===== src/rtl/uart_tx_pkg.sv =====
// Shared types and helpers for the UART transmit arbiter.
package uart_tx_pkg;

  typedef enum logic [1:0] {
    StIdle,
    StStart,
    StWait,
    StGap
  } uart_arb_state_t;

  localparam int unsigned FRAME_BITS_DEFAULT = 10;

  function automatic int unsigned frame_cycles(input int unsigned clks_per_bit,
                                               input int unsigned frame_bits);
    return clks_per_bit * frame_bits;
  endfunction

endpackage


===== src/rtl/rr_arbiter.sv =====
// Combinational round-robin arbiter: first asserted request at or after ptr, wrapping.
module rr_arbiter #(
  parameter int unsigned N = 4
) (
  input  logic [N-1:0]         req,
  input  logic [$clog2(N)-1:0] ptr,
  input  logic                 enable,
  output logic [N-1:0]         grant,
  output logic [$clog2(N)-1:0] grant_idx,
  output logic                 any
);

  localparam int unsigned IdxW = $clog2(N);

  function automatic logic [IdxW-1:0] wrap_idx(input logic [IdxW-1:0] p,
                                               input int unsigned off);
    int unsigned s;
    s = 32'(p) + off;
    if (s >= N) s = s - N;
    return s[IdxW-1:0];
  endfunction

  always_comb begin
    grant     = '0;
    grant_idx = '0;
    any       = 1'b0;
    if (enable) begin
      for (int unsigned i = 0; i < N; i++) begin
        if (!any && req[wrap_idx(ptr, i)]) begin
          any                    = 1'b1;
          grant_idx              = wrap_idx(ptr, i);
          grant[wrap_idx(ptr, i)] = 1'b1;
        end
      end
    end
  end

endmodule


===== src/rtl/uart_tx_arbiter.sv =====
// Round-robin sharing of one UART transmitter; frames are timed locally.
// Define UART_TX_ARB_GAP_EN to insert one idle bit time after every frame.
module uart_tx_arbiter
  import uart_tx_pkg::*;
#(
  parameter int unsigned NUM_REQ      = 4,
  parameter int unsigned DATA_W       = 8,
  parameter int unsigned CLKS_PER_BIT = 868,
  parameter int unsigned FRAME_BITS   = FRAME_BITS_DEFAULT
) (
  input  logic                        clk,
  input  logic                        i_reset,
  input  logic [NUM_REQ-1:0]          i_req_valid,
  input  logic [NUM_REQ*DATA_W-1:0]   i_req_data,
  output logic [NUM_REQ-1:0]          o_req_ready,
  output logic                        o_tx_start,
  output logic [DATA_W-1:0]           o_tx_data,
  output logic                        o_busy,
  output logic [$clog2(NUM_REQ)-1:0]  o_grant_id
);

  localparam int unsigned FrameCycles = frame_cycles(CLKS_PER_BIT, FRAME_BITS);
  localparam int unsigned CntW        = $clog2(FrameCycles);
  localparam int unsigned IdxW        = $clog2(NUM_REQ);

  uart_arb_state_t   state_q, state_d;
  logic [CntW-1:0]   cnt_q, cnt_d;
  logic [IdxW-1:0]   rr_ptr_q, rr_ptr_d;
  logic [IdxW-1:0]   grant_id_q, grant_id_d;
  logic [DATA_W-1:0] tx_data_q, tx_data_d;

  logic [NUM_REQ-1:0] win_grant;
  logic [IdxW-1:0]    win_idx;
  logic               win_any;
  logic               arb_en;

  // Ready is held low during reset so no byte is consumed on a discarded edge.
  assign arb_en = (state_q == StIdle) && !i_reset;

  rr_arbiter #(
    .N(NUM_REQ)
  ) u_rr_arbiter (
    .req      (i_req_valid),
    .ptr      (rr_ptr_q),
    .enable   (arb_en),
    .grant    (win_grant),
    .grant_idx(win_idx),
    .any      (win_any)
  );

  always_comb begin
    state_d    = state_q;
    cnt_d      = cnt_q;
    rr_ptr_d   = rr_ptr_q;
    grant_id_d = grant_id_q;
    tx_data_d  = tx_data_q;
    unique case (state_q)
      StIdle: begin
        if (win_any) begin
          tx_data_d  = i_req_data[win_idx*DATA_W +: DATA_W];
          grant_id_d = win_idx;
          rr_ptr_d   = (win_idx == IdxW'(NUM_REQ - 1)) ? '0 : win_idx + 1'b1;
          state_d    = StStart;
        end
      end
      StStart: begin
        cnt_d   = CntW'(FrameCycles - 1);
        state_d = StWait;
      end
      StWait: begin
        if (cnt_q == '0) begin
`ifdef UART_TX_ARB_GAP_EN
          cnt_d   = CntW'(CLKS_PER_BIT - 1);
          state_d = StGap;
`else
          state_d = StIdle;
`endif
        end else begin
          cnt_d = cnt_q - 1'b1;
        end
      end
`ifdef UART_TX_ARB_GAP_EN
      StGap: begin
        if (cnt_q == '0) begin
          state_d = StIdle;
        end else begin
          cnt_d = cnt_q - 1'b1;
        end
      end
`endif
      default: state_d = StIdle;
    endcase
  end

  always_ff @(posedge clk) begin
    if (i_reset) begin
      state_q    <= StIdle;
      cnt_q      <= '0;
      rr_ptr_q   <= '0;
      grant_id_q <= '0;
      tx_data_q  <= '0;
    end else begin
      state_q    <= state_d;
      cnt_q      <= cnt_d;
      rr_ptr_q   <= rr_ptr_d;
      grant_id_q <= grant_id_d;
      tx_data_q  <= tx_data_d;
    end
  end

  assign o_req_ready = win_grant;
  assign o_tx_start  = (state_q == StStart);
  assign o_busy      = (state_q != StIdle);
  assign o_tx_data   = tx_data_q;
  assign o_grant_id  = grant_id_q;

endmodule


===== config.mk =====
export PLATFORM = asap7
export DESIGN_NAME = uart_tx_arbiter
export DESIGN_NICKNAME = d
export VERILOG_FILES = /design/src/rtl/uart_tx_pkg.sv /design/src/rtl/rr_arbiter.sv /design/src/rtl/uart_tx_arbiter.sv
export SDC_FILE = /design/constraint.sdc
export NUM_CORES = 1
export LEC_CHECK = 0
export ABC_AREA = 1
export BUFFER_PORTS_ARGS = -buffer_cell BUFx2_ASAP7_75t_R
export CAP_MARGIN = 20
export CORE_MARGIN = 1
export CORE_UTILIZATION = 60
export CORNER = TC
export DETAILED_ROUTE_END_ITERATION = 12
export PLACE_DENSITY = 0.87
export RECOVER_POWER = 50
export SYNTH_ARGS = -nofsm -noshare
export SYNTH_HDL_FRONTEND = slang
export SYNTH_SLANG_ARGS = --single-unit

===== constraint.sdc =====
# times in ps, capacitances in fF
create_clock -name clk -period 594 [get_ports clk]
set_clock_uncertainty 15 [all_clocks]
set_input_delay 0 -clock clk [delete_from_list [all_inputs] [get_ports clk]]
set_output_delay 0 -clock clk [all_outputs]
set_load 5 [all_outputs]

# Yosys cells after proc, flatten, opt, wreduce, memory -nomap -nowiden
# Cells that the tools add are included.
# word_totals
register_bits,28
wordCells,118
inputBits,38
# op_classes
reduce_logical,19
n_bitwise,3
muxes,59
eq_ne,6
n_addsub,9
n_shift,1
n_lt_le_gt_ge,16
# op_table
operator,count
$mux 2,24
$mux 4,8
$shiftx 32x6->8,1
$pmux 14 s2,1
$lt 2x3->1 const B,8
$mux 1,16
$logic_not 14->1,1
$mux 14,1
$sub 14x1->14 const B,1
$or 4x4->4,3
$ge 3x3->1 const B,3
$bmux 1 s2,4
$demux 1 s2,4
$ge 2x1->1 const B,4
$logic_and 1x1->1,8
$sub 2x1->2 const B,4
$add 2x2->3 const B,2
$pmux 2 s3,1
$reduce_and 2->1,3
$eq 2x2->1 const B,2
$logic_not 1->1,4
$ne 2x2->1 const B,2
$reduce_bool 2->1,2
$add 2x1->3 const B,1
other kinds (5),5

# Longest topological paths before layout
# Gate-level depths: netlist (run 1).
# logic_depth
ltp_word,26
depth_mapped,12

# Modules after synthesis
# Synthesis (run 1) repeated with hierarchy kept, for this count alone.
# unflattened
hier_cells,308
hier_area_um2,35.648
# modules_own_cells
module,n_inst,area_each_um2,cells_per_inst
uart_tx_arbiter,1,26.740,219
rr_arbiter,1,8.908,89

# Worst setup path before layout (run 1)
# OpenSTA, ideal clock, no wires.
# synth_path
path_kind,reg-to-reg
start,reg rr_ptr_q[0]
end,"reg tx_data_q[6], in the netlist o_tx_data[6]"
setup_ps,21.0
t_required_ps,558.0
stages_incl_launch_ff,13
arrival_ps,328.7
period_less_slack_ps,364.7
path_slack_ps,229.3
cell_sequence,DFFHQNx1 INVx2 NOR2x1 NOR2x1 NAND2x1 OAI21x1 NAND2x1 INVx1 OAI21x1 BUFx6f AND2x4 OAI21x1 OAI21x1
# synth_between
elab_chain_cells,20
elab_cells_between_ends,48
cone_classes,add/sub (7); order compare (4); shift (1); mux (29); reduce/logical (7)
# synth_lines
item,line_no,rtl
start: declaration,uart_tx_arbiter.sv:28,"logic [IdxW-1:0] rr_ptr_q, rr_ptr_d;"
start signal: assignment,uart_tx_arbiter.sv:105,rr_ptr_q <= rr_ptr_d;
$ge 2x3->1 or $sub 2x1->2 (tied branches),rr_arbiter.sv:19,if (s >= N) s = s - N;
$mux 2,rr_arbiter.sv:19,
$mux 2,rr_arbiter.sv:27,if (enable) begin
$bmux 1 s2,rr_arbiter.sv:29,"if (!any && req[wrap_idx(ptr, i)]) begin"
$mux 1 (not written as such),rr_arbiter.sv:29,
$mux 1,rr_arbiter.sv:29,
$mux 1,rr_arbiter.sv:27,
$logic_not 1->1,rr_arbiter.sv:29,
[... 4 more ...],n/a,
$logic_and 1x1->1,rr_arbiter.sv:29,
$mux 1,rr_arbiter.sv:29,
$mux 1,rr_arbiter.sv:27,
$logic_not 1->1,rr_arbiter.sv:29,
$logic_and 1x1->1,rr_arbiter.sv:29,
$mux 2 or $mux 1 (tied branches),rr_arbiter.sv:29,
$mux 2 or $mux 1 (tied branches),rr_arbiter.sv:27,
$shiftx 32x6->8 or $reduce_and 2->1 (tied branches),n/a,
end signal: assignment,uart_tx_arbiter.sv:107,tx_data_q <= tx_data_d;
end: declaration,uart_tx_arbiter.sv:30,"logic [DATA_W-1:0] tx_data_q, tx_data_d;"
# Several ways; a longest one is shown, not always the timed one. The select of a mux whose other input is x is not followed.
# A chain may end at the register's enable or synchronous reset.

# Final worst setup path (run 1)
# layout_path
start,reg rr_ptr_q[0]
end,"reg tx_data_q[0], in the netlist o_tx_data[0]"
# Same word-level chain as after synthesis.

==> results.txt, run 1 <==
CP Max Fanout: 15
F_max: 1.80 GHz
Fin util: 81.0%
Via/cell ratio: 6.39
Net Count, Synth: 331
Top cells by area, synth: DFFHQNx1 (25%), OAI21x1 (14%), NOR2x1 (9.6%)
Number of global-route vias before repair: 3042
M2 usage: 22.5%
Worst hold margin: 11.0 ps
Crit path top cell by count: BUFx2
Die area: 88.5 um^2
Setup TNS: 0 ps
Clk buf depth: 2
Critical Path Sink Type: register
Num rows: 27
Critical path required time: 629 ps
R2R Setup Slk: 38 ps
Worst-path cell chain: BUFx2 > XNOR2x2 > NOR2x1 > OAI21x1 > AOI21x1 > OAI21x1 > BUFx6f > NOR2x1 > NOR3x1 > BUFx2 > OAI21x1 > BUFx2 > BUFx2
Slew headroom: 54.0%
Routed Antenna Nets: 0
Largest net degree at the start of global routing: 17
Status: completed
Fraction of layout cells with a size suffix above 1: 39.4%
Fraction of the yosys area taken by sequential cells: 24.8%
Final Hold Fails: 0
Post-route cell area: 43.4 um^2
Fillers: 224
Core box area: 53.5 um^2
Clock transition at path regs: 56 ps
Worst r2r src: rr_ptr_q[0]$_SDFFE_PP0P_
Post-DP HPWL: 486 um
Critical path class: register to register
Busiest grt layer: M3
Clock root buffer: BUFx2
Ys flop type: DFFHQNx1
H-tree Lvls: 1
Number of synthesized register bits: 28
Setup crit start: rr_ptr_q[0]$_SDFFE_PP0P_
Worst Setup EP: o_tx_data[0]$_SDFFE_PP0P_
First-pass GRT wire length: 1.39 mm
M3 Use GR: 29.8%
Avg Cell Area, Syn: 0.112 um^2
Worst setup SP type: register
Inst Count DP: 392
Min-delay worst type: primary input to register
Die X: 9.41 um
Clock sink total: 28
Post-placement cell area: 37.5 um^2
Peak supply drop: 2560 uV
Fin. max-slew vios: 0
Async SR Flop Fraction: 0%
Max incr delay on CP: 82 ps
Clk Latency, worst-skew pair: 57 ps
Crit. path cell count: 13
Slowest cell on the critical path: OAI21x1
Layout Nets: 458
Final Non-Filler Cells: 473
RePlAce Congestion: 0.530
Tmin final: 556 ps
Yosys Warn Count: 1
GRT M4 Usage: 3.87%
Worst Tran Pin Value: 147 ps
Initial Util: 61.5%
Post-CTS sizing: 0
CTS buffer count: 3
GRT overflow: 0
Setup repair after global routing missed its margin: no
Port-buffer cells: 53
Critical path buffer and inverter count: 5
Antenna cells: 0
P per Cell Area: 10900 mW/mm^2
DRT iter0 DRCs: 14
Cell family with most CP delay: compound AO/OA/AOI/OAI gates
Total wire length: 849 um
Top-area cell type share of the netlist area: 24.8%
Tcrit/Tclk final: 93.6%
R2r worst-path depth: 13
Pre-antenna DRT Iters: 2
Arr. time, crit path: 591 ps
DR WL/cell: 1.79 um
Critical R2R Capture: o_tx_data[0]$_SDFFE_PP0P_
Mapped Area: 32.9 um^2
# Max-Cap Violations: 0
Leakage: 34.4 nW
Final Setup Violations: 0
Total global-route track usage: 12.5%
Cell count after synthesis: 293
Die height: 9.41 um
Routed vias: 3021
Cell taking the most area after synthesis: DFFHQNx1
Area delta synth->final: 31.8%
Library cells used by synthesis: 25
Ports: 54
Drt drc: 0
CTS tree: built
[routing by layer]
metal,vias up,routed length [um]
M1,1175,-
M2,1563,243
M3,234,468
M4,49,96
M5,0,41
M6,0,0
M7,-,0
[worst reg2reg max path: stages, from the launching register on]
cell,delay [ps]
DFFHQNx1,81
BUFx2,50
XNOR2x2,57
NOR2x1,26
OAI21x1,16
AOI21x1,55
OAI21x1,82
BUFx6f,52
NOR2x1,23
NOR3x1,16
BUFx2,26
OAI21x1,13
BUFx2,19
BUFx2,16
[power breakdown]
part | total (mW) | leakage (nW) | internal (mW) | switching (mW)
clock network | 0.0250 | 0.281 | 0.00608 | 0.0190
registers | 0.114 | 6.30 | 0.0956 | 0.0186
logic | 0.332 | 27.8 | 0.130 | 0.201
total | 0.471 | 34.4 | 0.232 | 0.239
[synthesized netlist by cell type, types with 5 or more instances]
cell,instances
AO21x1,5
DFFHQNx1,28
NOR2x1,36
NOR3x1,8
OR3x1,8
INVx1,54
NAND2x1,33
OAI21x1,40
AND2x2,16
AOI21x1,27
AND3x1,6
[sequential cells by signal, indices dropped and copies added (netlist names)]
name	count
cnt_q	14
o_tx_data	8
o_grant_id	2
rr_ptr_q	2
state_q	2
[cell type report]
| class | instances | area [um^2] | area share, % |
|---|---|---|---|
| Multi-Input combinational cell | 197 | 21.0 | 48.5 |
| Clock inverter | 1 | 0.0729 | 0.168 |
| Timing Repair Buffer | 133 | 9.78 | 22.6 |
| Clock buffer | 3 | 0.219 | 0.504 |
| Tap cell | 54 | 1.57 | 3.63 |
| Sequential cell | 28 | 8.16 | 18.8 |
| Inverter | 57 | 2.52 | 5.82 |
[cell usage in the layout, fill, tap and decap left out, drive strengths merged, types with 6 or more instances in the layout]
cell type  synthesis  routed
BUF               11     136
NOR2              37      37
INV               57      58
DFFHQN            28      28
AOI21             27      27
NOR3               8       8
AND3               6       6
OR3                8       8
NAND2             33      33
AND2              18      18
OAI21             40      40
[logic make-up (layout without fill, tap and decap cells)]
kind of cell / after synthesis / after routing / synth area share (%)
AND/OR/NAND/NOR: 113 / 113 / 32.7
flip-flops: 28 / 28 / 24.8
AO/OA/AOI/OAI: 78 / 78 / 28.3
buffers and inverters: 68 / 194 / 11.3
XOR/XNOR: 6 / 6 / 2.92
[per-stage QoR]
stage	power, mW	setup slack (ps)
4_1_cts	0.458	81.4
3_3_place_gp	0.397	137
2_1_floorplan	0.369	229
6_report	0.471	37.8
5_1_grt	0.483	28.3
3_5_place_dp	0.400	130
[worst min path at each step]
stage,startpoint,endpoint,slack (ps),cells past startpoint
after floorplan,i_reset,cnt_q[5]$_SDFFE_PP0P_,-17,1
after global placement,i_reset,cnt_q[4]$_SDFFE_PP0P_,27,2
after detailed placement,i_reset,cnt_q[3]$_SDFFE_PP0P_,28,2
after CTS,i_reset,cnt_q[0]$_SDFFE_PP0P_,10,7
after global routing,i_reset,cnt_q[0]$_SDFFE_PP0P_,13,7
final,i_reset,cnt_q[0]$_SDFFE_PP0P_,11,7
[timing repair]
item,CTS,global route
hold buffers,77,0
endpoints found under the setup margin,0,0
hold endpoints to repair,23,0
setup buffers,0,0
(Power assumes the default switching activity.)
==> run 2, diff against run 1 <==
==> constraint.sdc (replaced) <==
# times in ps, capacitances in fF
create_clock -name clk -period 594 [get_ports clk]
set_clock_uncertainty 15 [all_clocks]
set_input_delay 118.8 -clock clk [delete_from_list [all_inputs] [get_ports clk]]
set_output_delay 118.8 -clock clk [all_outputs]
set_load 5 [all_outputs]
==> results.txt, run 2 (synthesized netlist as in run 1, its figures left out) <==
Tcrit/Tclk final: 92.9% (-0.73 points)
Num rows: 27 (unchanged)
Critical path required time: 460 ps (-168 ps)
Slew headroom: 59.7% (+5.7 points)
Switching power: 0.217 mW (-9.3%)
Die height: 9.41 um (unchanged)
Worst Tran Pin Value: 129 ps (-18.1 ps)
# Max-Cap Violations: 0 (unchanged)
Most frequent cells in the layout: BUFx2 (59), INVx1 (54), OAI21x1 (40)
Worst hold margin: 47.4 ps (+36.4 ps)
H-tree Lvls: 1 (unchanged)
Initial Util: 61.5% (unchanged)
DR WL/cell: 1.41 um (-21%)
Most common cell after layout, fill and taps aside: BUFx2
Tmin final: 552 ps (-4.32 ps)
Routed vias: 2410 (-20%)
Clock sink total: 28 (unchanged)
RePlAce Congestion: 0.519 (-2.0%)
Number of flip-flops in the largest register: 14 (unchanged)
Die area: 88.5 um^2 (unchanged)
Clock root buffer: BUFx2
Combinational Power Share: 67.7% (-2.7 points)
Critical Path Sink Type: output pin
Port-buffer cells: 53 (unchanged)
Post-DP HPWL: 465 um (-4.5%)
GRT overflow: 0 (unchanged)
Post-CTS sizing: 0 (unchanged)
Slowest cell on the critical path: DFFHQNx1
Register with the most flip-flops: cnt_q
Routed Antenna Nets: 0 (unchanged)
Setup TNS: 0 ps (unchanged)
Critical path buffer and inverter count: 6 (+1)
Drt drc: 0 (unchanged)
CTS buffer count: 3 (unchanged)
Sw Share: 51.5% (+0.85 points)
Final Non-Filler Cells: 397 (-16%)
Final Setup Violations: 0 (unchanged)
Hold-fix buffers at CTS: 0 (-100%)
Total global-route track usage: 8.31% (-4.2 points)
Dpl ws: 100 ps (-29.7 ps)
Fraction of layout cells with a size suffix above 1: 26.2% (-13 points)
F_max: 1.81 GHz (+0.78%)
P per Cell Area: 11100 mW/mm^2 (+2.5%)
Clock transition at path regs: 49 ps (-8 ps)
Leakage: 28.5 nW (-17%)
Total wire length: 560 um (-34%)
Largest net degree at the start of global routing: 25 (+8)
Number of global-route vias before repair: 2383 (-22%)
Cell family with most CP delay: buffers and inverters
Seq pwr share: 26.7% (+2.4 points)
Status: completed
DRT iter0 DRCs: 23 (+9)
Fin. max-slew vios: 0 (unchanged)
Clk Latency, worst-skew pair: 54 ps (-4 ps)
Peak supply drop: 2800 uV (+9.4%)
Pre-antenna DRT Iters: 3 (+1)
Area delta synth->final: 14.8%
First-pass GRT wire length: 967 um (-31%)
Worst-path cell chain: BUFx2 > INVx2 > NOR2x1 > NOR2x1 > NAND2x1 > OAI21x1 > NAND2x1 > INVx1 > OAI21x1 > INVx2 > NAND2x1 > INVx2 > BUFx2
CP Max Fanout: 14 (-1)
Setup repair after global routing missed its margin: no
Antenna cells: 0 (unchanged)
Critical path class: register to output pin
Arr. time, crit path: 418 ps (-173 ps)
Min setup slack post-route: 42.1 ps (+4.32 ps)
Via/cell ratio: 6.07 (-5.0%)
Internal Dissipation: 0.204 mW (-12%)
Layout Nets: 382 (-17%)
Clk pwr share: 5.6% (+0.3 points)
Final Hold Fails: 0 (unchanged)
Die X: 9.41 um (unchanged)
Inst Count DP: 393 (+0.26%)
Min-delay worst type: register to register
Ports: 54 (unchanged)
Core box area: 53.5 um^2 (unchanged)
CTS tree: built
Max incr delay on CP: 58 ps (-24 ps)
Clk buf depth: 2 (unchanged)
Postcts setup bufs: 0 (unchanged)
Worst setup SP type: register
[run 2: cell count changes in the layout (fill, tap and decap cells not counted), sizes merged]
cell | before | now
BUF | 136 | 60
[run 2: path summary, 6_finish.rpt]
check        depth (start not counted)                         to                      from  slack (ps)
max reg2reg                         13  o_tx_data[2]$_SDFFE_PP0P_  rr_ptr_q[0]$_SDFFE_PP0P_         126
min                                  1      cnt_q[1]$_SDFFE_PP0P_     cnt_q[1]$_SDFFE_PP0P_          47
min reg2reg                          1      cnt_q[1]$_SDFFE_PP0P_     cnt_q[1]$_SDFFE_PP0P_          47
max                                 13             o_req_ready[1]  rr_ptr_q[0]$_SDFFE_PP0P_          42
[run 2: layer usage]
layer,vias up,wire length (um),track usage (%)
M7,-,0,0
M6,0,0,0
M5,0,30,3.07
M4,35,50,3.49
M3,103,282,17.2
M2,1249,197,16.5
M1,1023,-,-
[run 2: power groups by stage]
stage | Clock, mW | Combinational, mW | Sequential, mW
global route | 0.0253 | 0.297 | 0.114
floorplan | 0 | 0.256 | 0.113
CTS | 0.0241 | 0.286 | 0.112
detailed placement | 0 | 0.286 | 0.115
finish | 0.0235 | 0.284 | 0.112
global placement | 0 | 0.282 | 0.115
[run 2: per-stage QoR]
step	instance area (um^2)	total power [mW]	util (%)
floorplan	32.9	0.369	-
finish	37.8	0.420	70.5
global placement	37.5	0.398	70.1
detailed placement	37.5	0.401	70.1
CTS	37.8	0.423	70.6
global route	37.8	0.437	70.5
[run 2: final cells by class]
type	instances	area, um^2
clock buffers	3	0.219
flip-flops and latches	28	8.16
fillers	296	15.8
clock inverters	1	0.0729
repair buffers	57	4.17
multi-input cells	197	21.0
well taps	54	1.57
inverters	57	2.54
